--- config.mk ---
export PLATFORM = asap7
export DESIGN_NAME = id_stage_banked
export DESIGN_NICKNAME = d
export VERILOG_FILES = /design/src/rtl/id_stage_banked.sv
export SDC_FILE = /design/constraint.sdc
export NUM_CORES = 2
export LEC_CHECK = 0
export BUFFER_PORTS_ARGS = -buffer_cell BUFx2_ASAP7_75t_R
export CORE_MARGIN = 1
export CORE_UTILIZATION = 45
export CORNER = BC
export CTS_CLUSTER_SIZE = 40
export DETAILED_ROUTE_END_ITERATION = 10
export PLACE_DENSITY = 0.71
export SLEW_MARGIN = 20
export SYNTH_ARGS = -nofsm -noshare
export SYNTH_HDL_FRONTEND = slang
export SYNTH_SLANG_ARGS = --single-unit
--- constraint.sdc ---
# times in ps, capacitances in fF
create_clock -name clk -period 415 [get_ports clk]
set_input_delay 0 -clock clk [delete_from_list [all_inputs] [get_ports clk]]
set_output_delay 0 -clock clk [all_outputs]
set_load 2 [all_outputs]
--- src/rtl/id_stage_banked.sv ---
// Instruction decode stage: banked register file, bypass/forwarding,
// load-use interlock and a valid/ready ID/EX output register.
module id_stage_banked #(
    parameter int WIDTH = 32,
    parameter int NBANK = 2,
    parameter int BW    = (NBANK > 1) ? $clog2(NBANK) : 1
) (
    input  logic             clk,
    input  logic             reset,
    input  logic             in_valid,
    output logic             in_ready,
    input  logic [31:0]      ins,
    input  logic [WIDTH-1:0] pc_in,
    input  logic [BW-1:0]    rd_bank,
    input  logic             wr_n,
    input  logic [BW-1:0]    wr_bank,
    input  logic [4:0]       wr_addr,
    input  logic [WIDTH-1:0] wr_data,
    input  logic             fwd_a,
    input  logic             fwd_b,
    input  logic [WIDTH-1:0] fwd_data,
    input  logic             ex_load,
    input  logic [4:0]       ex_rd,
    input  logic [BW-1:0]    ex_bank,
    input  logic             flush,
    output logic             out_valid,
    input  logic             out_ready,
    output logic [WIDTH-1:0] rs_out,
    output logic [WIDTH-1:0] rt_out,
    output logic [WIDTH-1:0] imm_out,
    output logic [WIDTH-1:0] pc_4_out,
    output logic [4:0]       rs_field_out,
    output logic [4:0]       rt_field_out,
    output logic [4:0]       rd_field_out,
    output logic [BW-1:0]    bank_out,
    output logic [15:0]      stall_cnt
);

    logic [WIDTH-1:0] rf [NBANK][32];

    logic [5:0]       op;
    logic [4:0]       rs;
    logic [4:0]       rt;
    logic [4:0]       rd;
    logic [WIDTH-1:0] rs_arr;
    logic [WIDTH-1:0] rt_arr;
    logic [WIDTH-1:0] rs_sel;
    logic [WIDTH-1:0] rt_sel;
    logic [WIDTH-1:0] imm;
    logic             wr_hit;
    logic             hazard;
    logic             accept;

    assign op = ins[31:26];
    assign rs = ins[25:21];
    assign rt = ins[20:16];
    assign rd = ins[15:11];

    // Out-of-range banks read as zero because no bank matches.
    always_comb begin
        rs_arr = '0;
        rt_arr = '0;
        for (int b = 0; b < NBANK; b++) begin
            if (int'(rd_bank) == b) begin
                rs_arr = rf[b][rs];
                rt_arr = rf[b][rt];
            end
        end
    end

    assign wr_hit = !wr_n && (wr_bank == rd_bank);

    always_comb begin
        rs_sel = rs_arr;
        rt_sel = rt_arr;
        if (fwd_a)
            rs_sel = fwd_data;
        else if (wr_hit && wr_addr == rs && rs != 5'd0)
            rs_sel = wr_data;
        if (fwd_b)
            rt_sel = fwd_data;
        else if (wr_hit && wr_addr == rt && rt != 5'd0)
            rt_sel = wr_data;
    end

    always_comb begin
        imm = WIDTH'($signed(ins[15:0]));
        if (op == 6'b001100 || op == 6'b001101 || op == 6'b001110)
            imm = WIDTH'(ins[15:0]);
    end

    assign hazard = ex_load && ex_rd != 5'd0 && ex_bank == rd_bank
                    && (ex_rd == rs || ex_rd == rt);
    assign in_ready = flush || (!hazard && (!out_valid || out_ready));
    assign accept = in_valid && in_ready && !flush;

    // Entry 0 is never written, so it stays at its reset value of zero.
    always_ff @(posedge clk or negedge reset) begin
        if (!reset) begin
            for (int b = 0; b < NBANK; b++)
                for (int r = 0; r < 32; r++)
                    rf[b][r] <= '0;
        end else if (!wr_n) begin
            for (int b = 0; b < NBANK; b++)
                for (int r = 1; r < 32; r++)
                    if (int'(wr_bank) == b && wr_addr == 5'(r))
                        rf[b][r] <= wr_data;
        end
    end

    always_ff @(posedge clk or negedge reset) begin
        if (!reset) begin
            out_valid    <= 1'b0;
            rs_out       <= '0;
            rt_out       <= '0;
            imm_out      <= '0;
            pc_4_out     <= '0;
            rs_field_out <= '0;
            rt_field_out <= '0;
            rd_field_out <= '0;
            bank_out     <= '0;
        end else if (flush) begin
            out_valid <= 1'b0;
        end else if (accept) begin
            out_valid    <= 1'b1;
            rs_out       <= rs_sel;
            rt_out       <= rt_sel;
            imm_out      <= imm;
            pc_4_out     <= pc_in + WIDTH'(4);
            rs_field_out <= rs;
            rt_field_out <= rt;
            rd_field_out <= rd;
            bank_out     <= rd_bank;
        end else if (out_ready) begin
            out_valid <= 1'b0;
        end
    end

    always_ff @(posedge clk or negedge reset) begin
        if (!reset)
            stall_cnt <= '0;
        else if (in_valid && hazard && !flush && stall_cnt != 16'hFFFF)
            stall_cnt <= stall_cnt + 16'd1;
    end

endmodule

--- asap7_excerpts/config.mk ---
# Some lines of asap7/config.mk
# A value set with ?= is a default, which the design's own settings replace.
export DONT_USE_CELLS          = *x1p*_ASAP7* *xp*_ASAP7*
export DONT_USE_CELLS          += SDF* ICG*
export MIN_ROUTING_LAYER       ?= M2
export MIN_CLK_ROUTING_LAYER   ?= M4
export MAX_ROUTING_LAYER       ?= M7
--- asap7_excerpts/tech.lef ---
# Some lines of asap7/lef/asap7_tech_1x_201209.lef
LAYER M2
  TYPE ROUTING ;
  DIRECTION HORIZONTAL ;
  WIDTH 0.018 ;
  PITCH 0.045 0.036 ;
END M2
LAYER M3
  TYPE ROUTING ;
  DIRECTION VERTICAL ;
  PITCH 0.036 ;
  WIDTH 0.018 ;
END M3
LAYER M4
  TYPE ROUTING ;
  DIRECTION HORIZONTAL ;
  PITCH 0.048 ;
  WIDTH 0.024 ;
END M4
LAYER M5
  TYPE ROUTING ;
  DIRECTION VERTICAL ;
  PITCH 0.048 ;
  WIDTH 0.024 ;
END M5
LAYER M6
  TYPE ROUTING ;
  DIRECTION HORIZONTAL ;
  PITCH 0.064 ;
  WIDTH 0.032 ;
END M6
LAYER M7
  TYPE ROUTING ;
  DIRECTION VERTICAL ;
  PITCH 0.064 ;
  WIDTH 0.032 ;
  TYPE ROUTING ;
  DIRECTION VERTICAL ;
END M7
# Some lines of asap7/lef/asap7sc7p5t_28_R_1x_220121a.lef
SITE asap7sc7p5t
  CLASS CORE ;
  SIZE 0.054 BY 0.270 ;
END asap7sc7p5t
--- asap7_excerpts/setRC.tcl ---
# Some lines of asap7/setRC.tcl
# Resistance in kohm and capacitance in fF, per um of wire. Final timing uses extracted values instead.
set_layer_rc -layer M2 -resistance 4.62311E-02 -capacitance 1.84542E-01
set_layer_rc -layer M3 -resistance 3.63251E-02 -capacitance 1.53955E-01
set_layer_rc -layer M4 -resistance 2.03083E-02 -capacitance 1.89434E-01
set_layer_rc -layer M5 -resistance 1.93005E-02 -capacitance 1.71593E-01
set_layer_rc -layer M6 -resistance 1.18619E-02 -capacitance 1.76146E-01
set_layer_rc -layer M7 -resistance 1.25311E-02 -capacitance 1.47030E-01
set_wire_rc -signal -resistance 3.23151E-02 -capacitance 1.73323E-01
set_wire_rc -clock -resistance 5.13971E-02 -capacitance 1.44549E-01
--- asap7_excerpts/cells.lib ---
/* An excerpt, not the whole library; the values are those that the flow read. It holds, for a
   selection of cell families, the type with the most total area after synthesis. It also covers
   part of the worst setup path after layout. Some of that path's arcs have their delay table, in
   full. Units and nominal conditions, the same in each file, are given once. Everything else is
   left out. */
/* asap7/lib/NLDM/asap7sc7p5t_AO_RVT_FF_nldm_211120.lib.gz */
library (asap7sc7p5t_AO_RVT_FF_nldm_211120) {
  delay_model : table_lookup;
  capacitive_load_unit (1,ff);
  leakage_power_unit : "1pW";
  time_unit : "1ps";
  voltage_unit : "1V";
  nom_temperature : 0;
  nom_voltage : 0.77;
  operating_conditions (PVT_0P77V_0C) {
    process : 1;
    temperature : 0;
    voltage : 0.77;
  }
  cell (AO21x1_ASAP7_75t_R) {
    area : 0.08748;
    leakage_power () {
      value : 82.0151;
    }
    pin (Y) {
      direction : output;
      function : "(A1 * A2) + (B)";
      max_capacitance : 46.08;
    }
    pin (A1) {
      direction : input;
      capacitance : 0.620008;
      rise_capacitance : 0.620008;
      fall_capacitance : 0.611597;
    }
    pin (A2) {
      direction : input;
      capacitance : 0.634173;
      rise_capacitance : 0.634173;
      fall_capacitance : 0.634001;
    }
    pin (B) {
      direction : input;
      capacitance : 0.634463;
      rise_capacitance : 0.626818;
      fall_capacitance : 0.634463;
    }
  }
}
/* asap7/lib/NLDM/asap7sc7p5t_INVBUF_RVT_FF_nldm_220122.lib.gz */
library (asap7sc7p5t_INVBUF_RVT_FF_nldm_211120) {
  lu_table_template (delay_template_7x7_x1) {
    variable_1 : input_net_transition;
    variable_2 : total_output_net_capacitance;
  }
  cell (BUFx24_ASAP7_75t_R) {
    area : 0.4374;
    pin (Y) {
      direction : output;
      function : "A";
      max_capacitance : 1474.56;
      timing () {
        related_pin : "A";
        timing_sense : positive_unate;
        timing_type : combinational;
        cell_fall (delay_template_7x7_x1) {
          index_1 ("5, 10, 20, 40, 80, 160, 320");
          index_2 ("23.04, 46.08, 92.16, 184.32, 368.64, 737.28, 1474.56");
          values ( \
            "20.5097, 24.5702, 31.8136, 45.3848, 71.9229, 124.775, 230.382", \
            "22.265, 26.3266, 33.5742, 47.1441, 73.6824, 126.539, 232.143", \
            "25.5717, 29.6399, 36.8843, 50.4493, 76.9934, 129.856, 235.46", \
            "31.5993, 35.6936, 42.9291, 56.5393, 82.9884, 135.865, 241.445", \
            "40.2516, 44.5017, 51.9413, 65.6215, 92.2104, 145.035, 250.523", \
            "52.4447, 56.9529, 64.5873, 78.428, 105.081, 157.929, 263.34", \
            "69.3437, 74.2131, 82.38, 96.5364, 123.134, 175.944, 282.055" \
          );
        }
      }
    }
    pin (A) {
      direction : input;
      capacitance : 2.60735;
      rise_capacitance : 2.60735;
      fall_capacitance : 2.60404;
    }
  }
  cell (INVx3_ASAP7_75t_R) {
    area : 0.0729;
    pin (Y) {
      direction : output;
      function : "!A";
      max_capacitance : 92.16;
      timing () {
        related_pin : "A";
        timing_sense : negative_unate;
        timing_type : combinational;
        cell_fall (delay_template_7x7_x1) {
          index_1 ("5, 10, 20, 40, 80, 160, 320");
          index_2 ("1.44, 2.88, 5.76, 11.52, 23.04, 46.08, 92.16");
          values ( \
            "3.94595, 5.15738, 7.41293, 11.901, 20.8236, 38.685, 74.3975", \
            "4.88319, 6.47355, 8.99894, 13.435, 22.4194, 40.3153, 75.9561", \
            "6.05869, 8.23703, 11.5694, 16.7122, 25.6521, 43.4184, 79.0566", \
            "7.5174, 10.3766, 14.8628, 21.7159, 32.1808, 49.7489, 85.6011", \
            "9.16174, 12.9761, 18.9832, 28.1473, 41.9186, 62.8259, 98.5197", \
            "10.7417, 15.8353, 23.78, 36.1412, 54.7289, 82.2742, 124.39", \
            "11.5176, 18.3699, 29.0326, 45.4385, 70.5542, 107.662, 162.674" \
          );
        }
      }
    }
    pin (A) {
      direction : input;
      capacitance : 1.95945;
      rise_capacitance : 1.95867;
      fall_capacitance : 1.95945;
    }
  }
}
/* asap7/lib/NLDM/asap7sc7p5t_OA_RVT_FF_nldm_211120.lib.gz */
library (asap7sc7p5t_OA_RVT_FF_nldm_211120) {
  cell (OA211x2_ASAP7_75t_R) {
    area : 0.11664;
    leakage_power () {
      value : 109.87;
    }
    pin (Y) {
      direction : output;
      function : "(A1 * B * C) + (A2 * B * C)";
      max_capacitance : 92.16;
    }
    pin (A1) {
      direction : input;
      capacitance : 0.541166;
      rise_capacitance : 0.536639;
      fall_capacitance : 0.541166;
    }
    pin (A2) {
      direction : input;
      capacitance : 0.570419;
      rise_capacitance : 0.570067;
      fall_capacitance : 0.570419;
    }
    pin (B) {
      direction : input;
      capacitance : 0.437017;
      rise_capacitance : 0.437017;
      fall_capacitance : 0.430291;
    }
    pin (C) {
      direction : input;
      capacitance : 0.447261;
      rise_capacitance : 0.447261;
      fall_capacitance : 0.439142;
    }
  }
}
/* asap7/lib/NLDM/asap7sc7p5t_SEQ_RVT_FF_nldm_220123.lib */
library (asap7sc7p5t_SEQ_RVT_FF_nldm_220123) {
  cell (DFFASRHQNx1_ASAP7_75t_R) {
    area : 0.37908;
    leakage_power () {
      value : 190.671;
    }
    pin (QN) {
      direction : output;
      function : "IQN";
      max_capacitance : 46.08;
    }
    pin (CLK) {
      direction : input;
      capacitance : 0.503152;
      rise_capacitance : 0.503152;
      fall_capacitance : 0.502958;
    }
    pin (D) {
      direction : input;
      capacitance : 0.623429;
      rise_capacitance : 0.623429;
      fall_capacitance : 0.620511;
    }
    pin (RESETN) {
      direction : input;
      capacitance : 0.802909;
      rise_capacitance : 0.802909;
      fall_capacitance : 0.800303;
    }
    pin (SETN) {
      direction : input;
      capacitance : 1.16446;
      rise_capacitance : 1.16211;
      fall_capacitance : 1.16446;
    }
    ff (IQN,IQNN) {
      clear : "!SETN";
      clocked_on : "CLK";
      next_state : "!D";
      preset : "!RESETN";
    }
  }
}
# == After elaboration in Yosys (flattened, before gate mapping) ==
# Index checks and enable logic that the tools add are counted.
# W data, S select, Z words.
# totals
out_inout_bits,162
inputBits,150
elab_cells,296
reg_bits,2145
# op_classes
add_sub_neg,2
n_eq_ne,41
bitwise_logic,5
reduce_logical,152
n_lt_le_gt_ge,2
n_mux,22
# op_table
op,count
$bmux W32 S5,4
$mux W32,15
$reduce_and A2 Y1,63
$eq A5 B5 Y1 const B,16
$logic_and A1 B1 Y1,76
$eq A5 B4 Y1 const B,8
$add A32 B3 Y32 const B,1
$eq A5 B3 Y1 const B,4
$eq A5 B5 Y1,4
$eq A6 B4 Y1 const B,3
$add A16 B1 Y16 const B,1
$ne A16 B16 Y1 const B,1
$reduce_bool A5 Y1,3
$ge A6 B6 Y1 const B,2
$not A5 Y6,2
$eq A5 B2 Y1 const B,2
$eq A5 B1 Y1 const B,1
$logic_or A1 B1 Y1,5
$logic_not A1 Y1,4
$mux W1,3
$not A1 Y1,3
$reduce_bool A3 Y1,1
$eq A1 B1 Y1,2

# == Logic depth before layout (Yosys ltp) ==
# depth
depth_word,11
mapped_depth,13
mapped_depth_nobuf,8

# == Worst setup path after synthesis ==
# OpenSTA, ideal clock, no wires.
# synth_timing
kind,flip-flop to flip-flop
start,register stall_cnt[3]
end,register stall_cnt[8]
path_slack_ps,163.2
n_path_buf,0
setup_time_ps,14.7
path_stages_with_launch,8
required_ps,400.3
arrival_ps,237.1
synth_period_minus_slack_ps,251.8
cell_sequence,DFFASRHQNx1 -> OR5x1 -> OR5x1 -> OR4x1 -> NAND2x1 -> OR2x2 -> OR4x1 -> XNOR2x2
# synth_via
elab_chain_cells,2
word_cells_on_any_way,3
classes_between,1 x add/sub; 1 x eq/ne; 1 x reduce/logical
# synth_lines
item,line,rtl
"start, declared",36,output logic [15:0] stall_cnt
"start signal, assigned",143,stall_cnt <= stall_cnt + 16'd1;
branches (longest 2 deep; another with $add A16 B1 Y16),--,
# Parallel ways; which one is timed is not known.
# A chain may end at the register's enable or synchronous reset.

# == Worst setup path after layout ==
# layout_timing
start,input ins[18]
end,register rt_out[31]
# layout_via
elab_chain_cells,9
word_cells_on_any_way,23
classes_between,2 x eq/ne; 9 x mux; 1 x bitwise; 11 x reduce/logical
# layout_lines
item,line,rtl
"start, declared",12,"input logic [31:0] ins,"
branches (longest 9 deep; another with $bmux W32 S5),--,
"end signal, assigned",127,rt_out <= rt_sel;
"end, declared",29,"output logic [WIDTH-1:0] rt_out,"
# Parallel ways; which one is timed is not known. The select of a mux whose other input is x is not followed.

# == Use of the excerpt's cells after synthesis ==
# synth_cell_usage
cell,count,area_um2
DFFASRHQNx1,2125,805.545
AO21x1,2525,220.887
OA211x2,1706,198.988
types not in the excerpt (38),8523,710.892
all cells,14879,1936.311

# == Slew, load and delay along the final worst setup path ==
# Loads are pin plus wire capacitance. Wire resistance can move a delay away from a plain table lookup.
# layout_launch
kind,input port to flip-flop
port_arrival_ps,0.0
# layout_path_arcs
cell,arc,edge_in_out,wire_delay_in_ps,input_slew_ps,fanout,load_fF,arc_delay_ps,t_out_ps
BUFx4,A to Y,rise to rise,0.5,1.7,21,31.94,26.3,26.8
INVx3,A to Y,rise to fall,19.9,83.5,2,3.23,13.8,60.5
BUFx24,A to Y,fall to fall,0.1,19.7,65,91.00,26.0,86.6
BUFx16f,A to Y,fall to fall,4.9,33.0,71,90.04,22.6,114.2
OR3x1,A to Y,fall to fall,133.7,420.3,1,2.08,74.9,322.8
AND4x1,C to Y,fall to fall,0.5,21.9,1,0.74,16.6,339.8
OA21x2,A2 to Y,fall to fall,0.1,6.6,1,0.77,16.2,356.1
OR4x1,D to Y,fall to fall,0.1,8.7,1,1.13,27.7,383.8
OA211x2,C to Y,fall to fall,0.2,13.7,1,2.10,31.0,415.0
AO221x1,B2 to Y,fall to fall,0.6,14.9,1,0.76,22.4,438.0
BUFx2,A to Y,fall to fall,0.0,10.6,1,0.89,14.3,452.4
# layout_capture
arrival_ps,452.5
required_ps,514.7
path_slack_ps,62.2

==> results.py <==
metrics = {
    "outcome": {
        "outcome": "complete, but fails checks",
        "violations": "max-slew violations",
    },
    "cells_and_area": {
        "final_common_cell": "AO21x1",
        "fin_cells": 18500,
        "n_antenna_cell": 0,
        "area_growth_pct": 12.4,
        "layout_common_cells": "AO21x1 (2525), DFFASRHQNx1 (2125), TIEHIx1 (2125)",
        "layout-drive-gt1-share_pct": 27.8,
        "layout.nets": 17800,
    },
    "route": {
        "wl_m2_um": 18500,
        "routed.top_layer": "M7",
        "ant_nets": 0,
        "dr_wl_m3_um": 31300,
        "dr.pass1.iters": 6,
        "drc": 0,
        "drt_wl_total_um": 66600,
        "via_count": 165000,
        "via_per_inst": 8.91,
        "first_iter_violations": 5272,
        "dr_wl_m4_um": 14200,
        "wl_per_cell_um": 3.60,
    },
    "clock_network": {
        "path_clk_slew_ps": 18,
        "postCtsResizedCells": 0,
        "cts_tree": "done",
        "h-tree-depth": 3,
        "clk_latency_ps": 115,
        "cts_buffers": 116,
        "cts_sinks": 2125,
        "postCtsSetupRepairBufs": 0,
        "root_buffer": "BUFx16f",
        "cts_hold_buf": 1254,
        "cts_buffer_depth": 4,
    },
    "sta": {
        "finClkSkew_ps": 16.2,
        "finalCritPeriodShare_pct": 85.0,
        "fin_setup_tns_ps": 0,
        "fmax_ghz": 2.83,
        "maxSlewViolCount": 44,
        "setup_viol": 0,
        "rsz0062_at_grt": "no",
        "fin_ws_ps": 62.2,
        "final.min_clock_period_ps": 353,
        "hold_violations": 0,
        "worst_pin_slew_ps": 423,
        "max_slew_margin_pct": -32.3,
        "whs_ps": 24.7,
    },
    "floorplanning": {
        "rows": 242,
        "die_x_um": 67.6,
        "initial_utilization_pct": 45.2,
        "fp.dieH_um": 67.6,
        "die_area_sq_um": 4570,
        "core_sq_um": 4280,
        "io_pins": 312,
    },
    "worst_setup_path": {
        "r2r_setup_slack_ps": 103,
        "r2r-end": "stall_cnt[15]$_DFFE_PN0P_",
        "worstPathRequired_ps": 515,
        "cp_max_fo": 71,
        "r2r_cells": 12,
        "end_kind": "flop",
        "crit-reg2reg-launch": "stall_cnt[6]$_DFFE_PN0P_",
        "crit_type": "input port to flop",
        "critPathArrivalTime_ps": 453,
        "worstSetupStartpointType": "input port",
    },
    "synth": {
        "netlist.area_leader.share_pct": 41.6,
        "synth_top_area_cell": "DFFASRHQNx1",
        "syn_inst": 14900,
        "ys_seq_area_share_pct": 41.6,
        "synth_area_sq_um": 1940,
        "synth_seq_cells": 2125,
        "ys_types": 41,
        "avgSynthCellArea_sq_um": 0.130,
        "yosysWarnings": 1,
        "synth_area_leaders": "DFFASRHQNx1 (42%), AO21x1 (11%), OA211x2 (10%)",
    },
    "hold_path": {
        "hp-class": "input port to flop",
        "hold_depth": 9,
        "holdPathEnd": "rf[916]$_DFFE_PN0P_",
        "min_from": "wr_data[20]",
    },
    "global_route": {
        "grt_pass1_wl_um": 92200,
        "grt-ovfl-total": 0,
        "grt_usage_pct": 16.7,
        "first_global_vias": 136000,
        "grt_max_degree": 136,
    },
    "pwr": {
        "powerDensity_nw_per_um2": 11800,
        "ir_drop_v": 0.00627,
        "finalPower_uw": 25700,
        "cellLeakagePower_uw": 1.16,
    },
    "place": {
        "port_buffers": 311,
        "placedCellCount": 17000,
        "hpwl_um": 40800,
        "globalplace.congestion": 0.629,
        "pre_cts_ws_ps": 18.0,
    },
    "run": {
        "drv_cap": 0,
    },
}
## cell usage after synthesis (all sizes together)
library cell	count
AO33	21
OAI21	70
AO21	2525
OR2	74
NAND3	1
INV	1159
XNOR2	39
AOI221	11
OAI22	13
TIEHI	1
OR5	57
AND3	281
OA22	2
AO221	89
AO22	11
NOR2	2006
NAND2	1678
OA31	1
AND4	77
XOR2	15
AOI22	13
OA221	5
OR3	403
BUF	1566
AO32	51
AO222	7
AND2	265
AOI211	42
OA211	1706
AO211	11
OA33	39
AOI21	16
AND5	8
OA21	338
OR4	153
DFFASRHQN	2125
## metal layers
layer  GRT usage [%]  up-vias
M7            0.0756        -
M6             0.127       14
M5              3.61      155
M4              8.59     1903
M3              33.4    18700
M2              36.6    90000
M1                 -    54100
## cell type report
| class | count | area, sq um |
|---|---|---|
| timing repair buffer | 2141 | 177 |
| clock inverter | 40 | 4.27 |
| fill | 20600 | 2110 |
| tie | 2125 | 92.9 |
| sequential | 2125 | 806 |
| inverter | 1159 | 51.0 |
| clock buffer | 169 | 59.0 |
| tap | 728 | 21.2 |
| multi-input combinational | 10000 | 966 |
## worst max path at each step
| stage | endpoint | from | slack (ps) | depth (start not counted) |
|---|---|---|---|---|
| after global routing | rt_out[31]$_DFFE_PN0P_ | ins[18] | 80 | 11 |
| after CTS | rs_out[11]$_DFFE_PN0P_ | ins[22] | 96 | 14 |
| final | rt_out[31]$_DFFE_PN0P_ | ins[18] | 62 | 11 |
| after global placement | rs_out[11]$_DFFE_PN0P_ | ins[22] | 17 | 10 |
| after detailed placement | rs_out[14]$_DFFE_PN0P_ | ins[22] | 18 | 11 |
| after floorplan | stall_cnt[8]$_DFFE_PN0P_ | stall_cnt[3]$_DFFE_PN0P_ | 163 | 7 |
## cell families after synthesis
group                  share of synthesized area, %
flip-flops                                     41.6
AO/OA/AOI/OAI                                  26.5
buffers and inverters                          8.61
other                                       0.00226
AND/OR/NAND/NOR                                22.9
XOR/XNOR                                      0.447
## power by group
group          switching [uW]  internal [uW]
registers                1600           9160
logic                    3570           4070
clock network            2970           4310
## flip-flops by register name, indices dropped and copies added (netlist names), 5 cells and up
register,cells
rt_out,32
imm_out,17
rs_out,32
stall_cnt,16
rs_field_out,5
rf,1984
pc_4_out,32
rt_field_out,5
## metrics by stage
step	util [%]	area, sq um
after floorplan	-	2030
after global placement	47.2	2020
after detailed placement	47.2	2020
after CTS	50.8	2180
after global routing	50.8	2180
final	50.8	2180
## worst max-delay path: stages
cell     delay, ps
BUFx4           26
INVx3           14
BUFx24          26
BUFx16f         23
OR3x1           75
AND4x1          17
OA21x2          16
OR4x1           28
OA211x2         31
AO221x1         22
BUFx2           14
No activity file was read; power rests on OpenSTA's default activity.
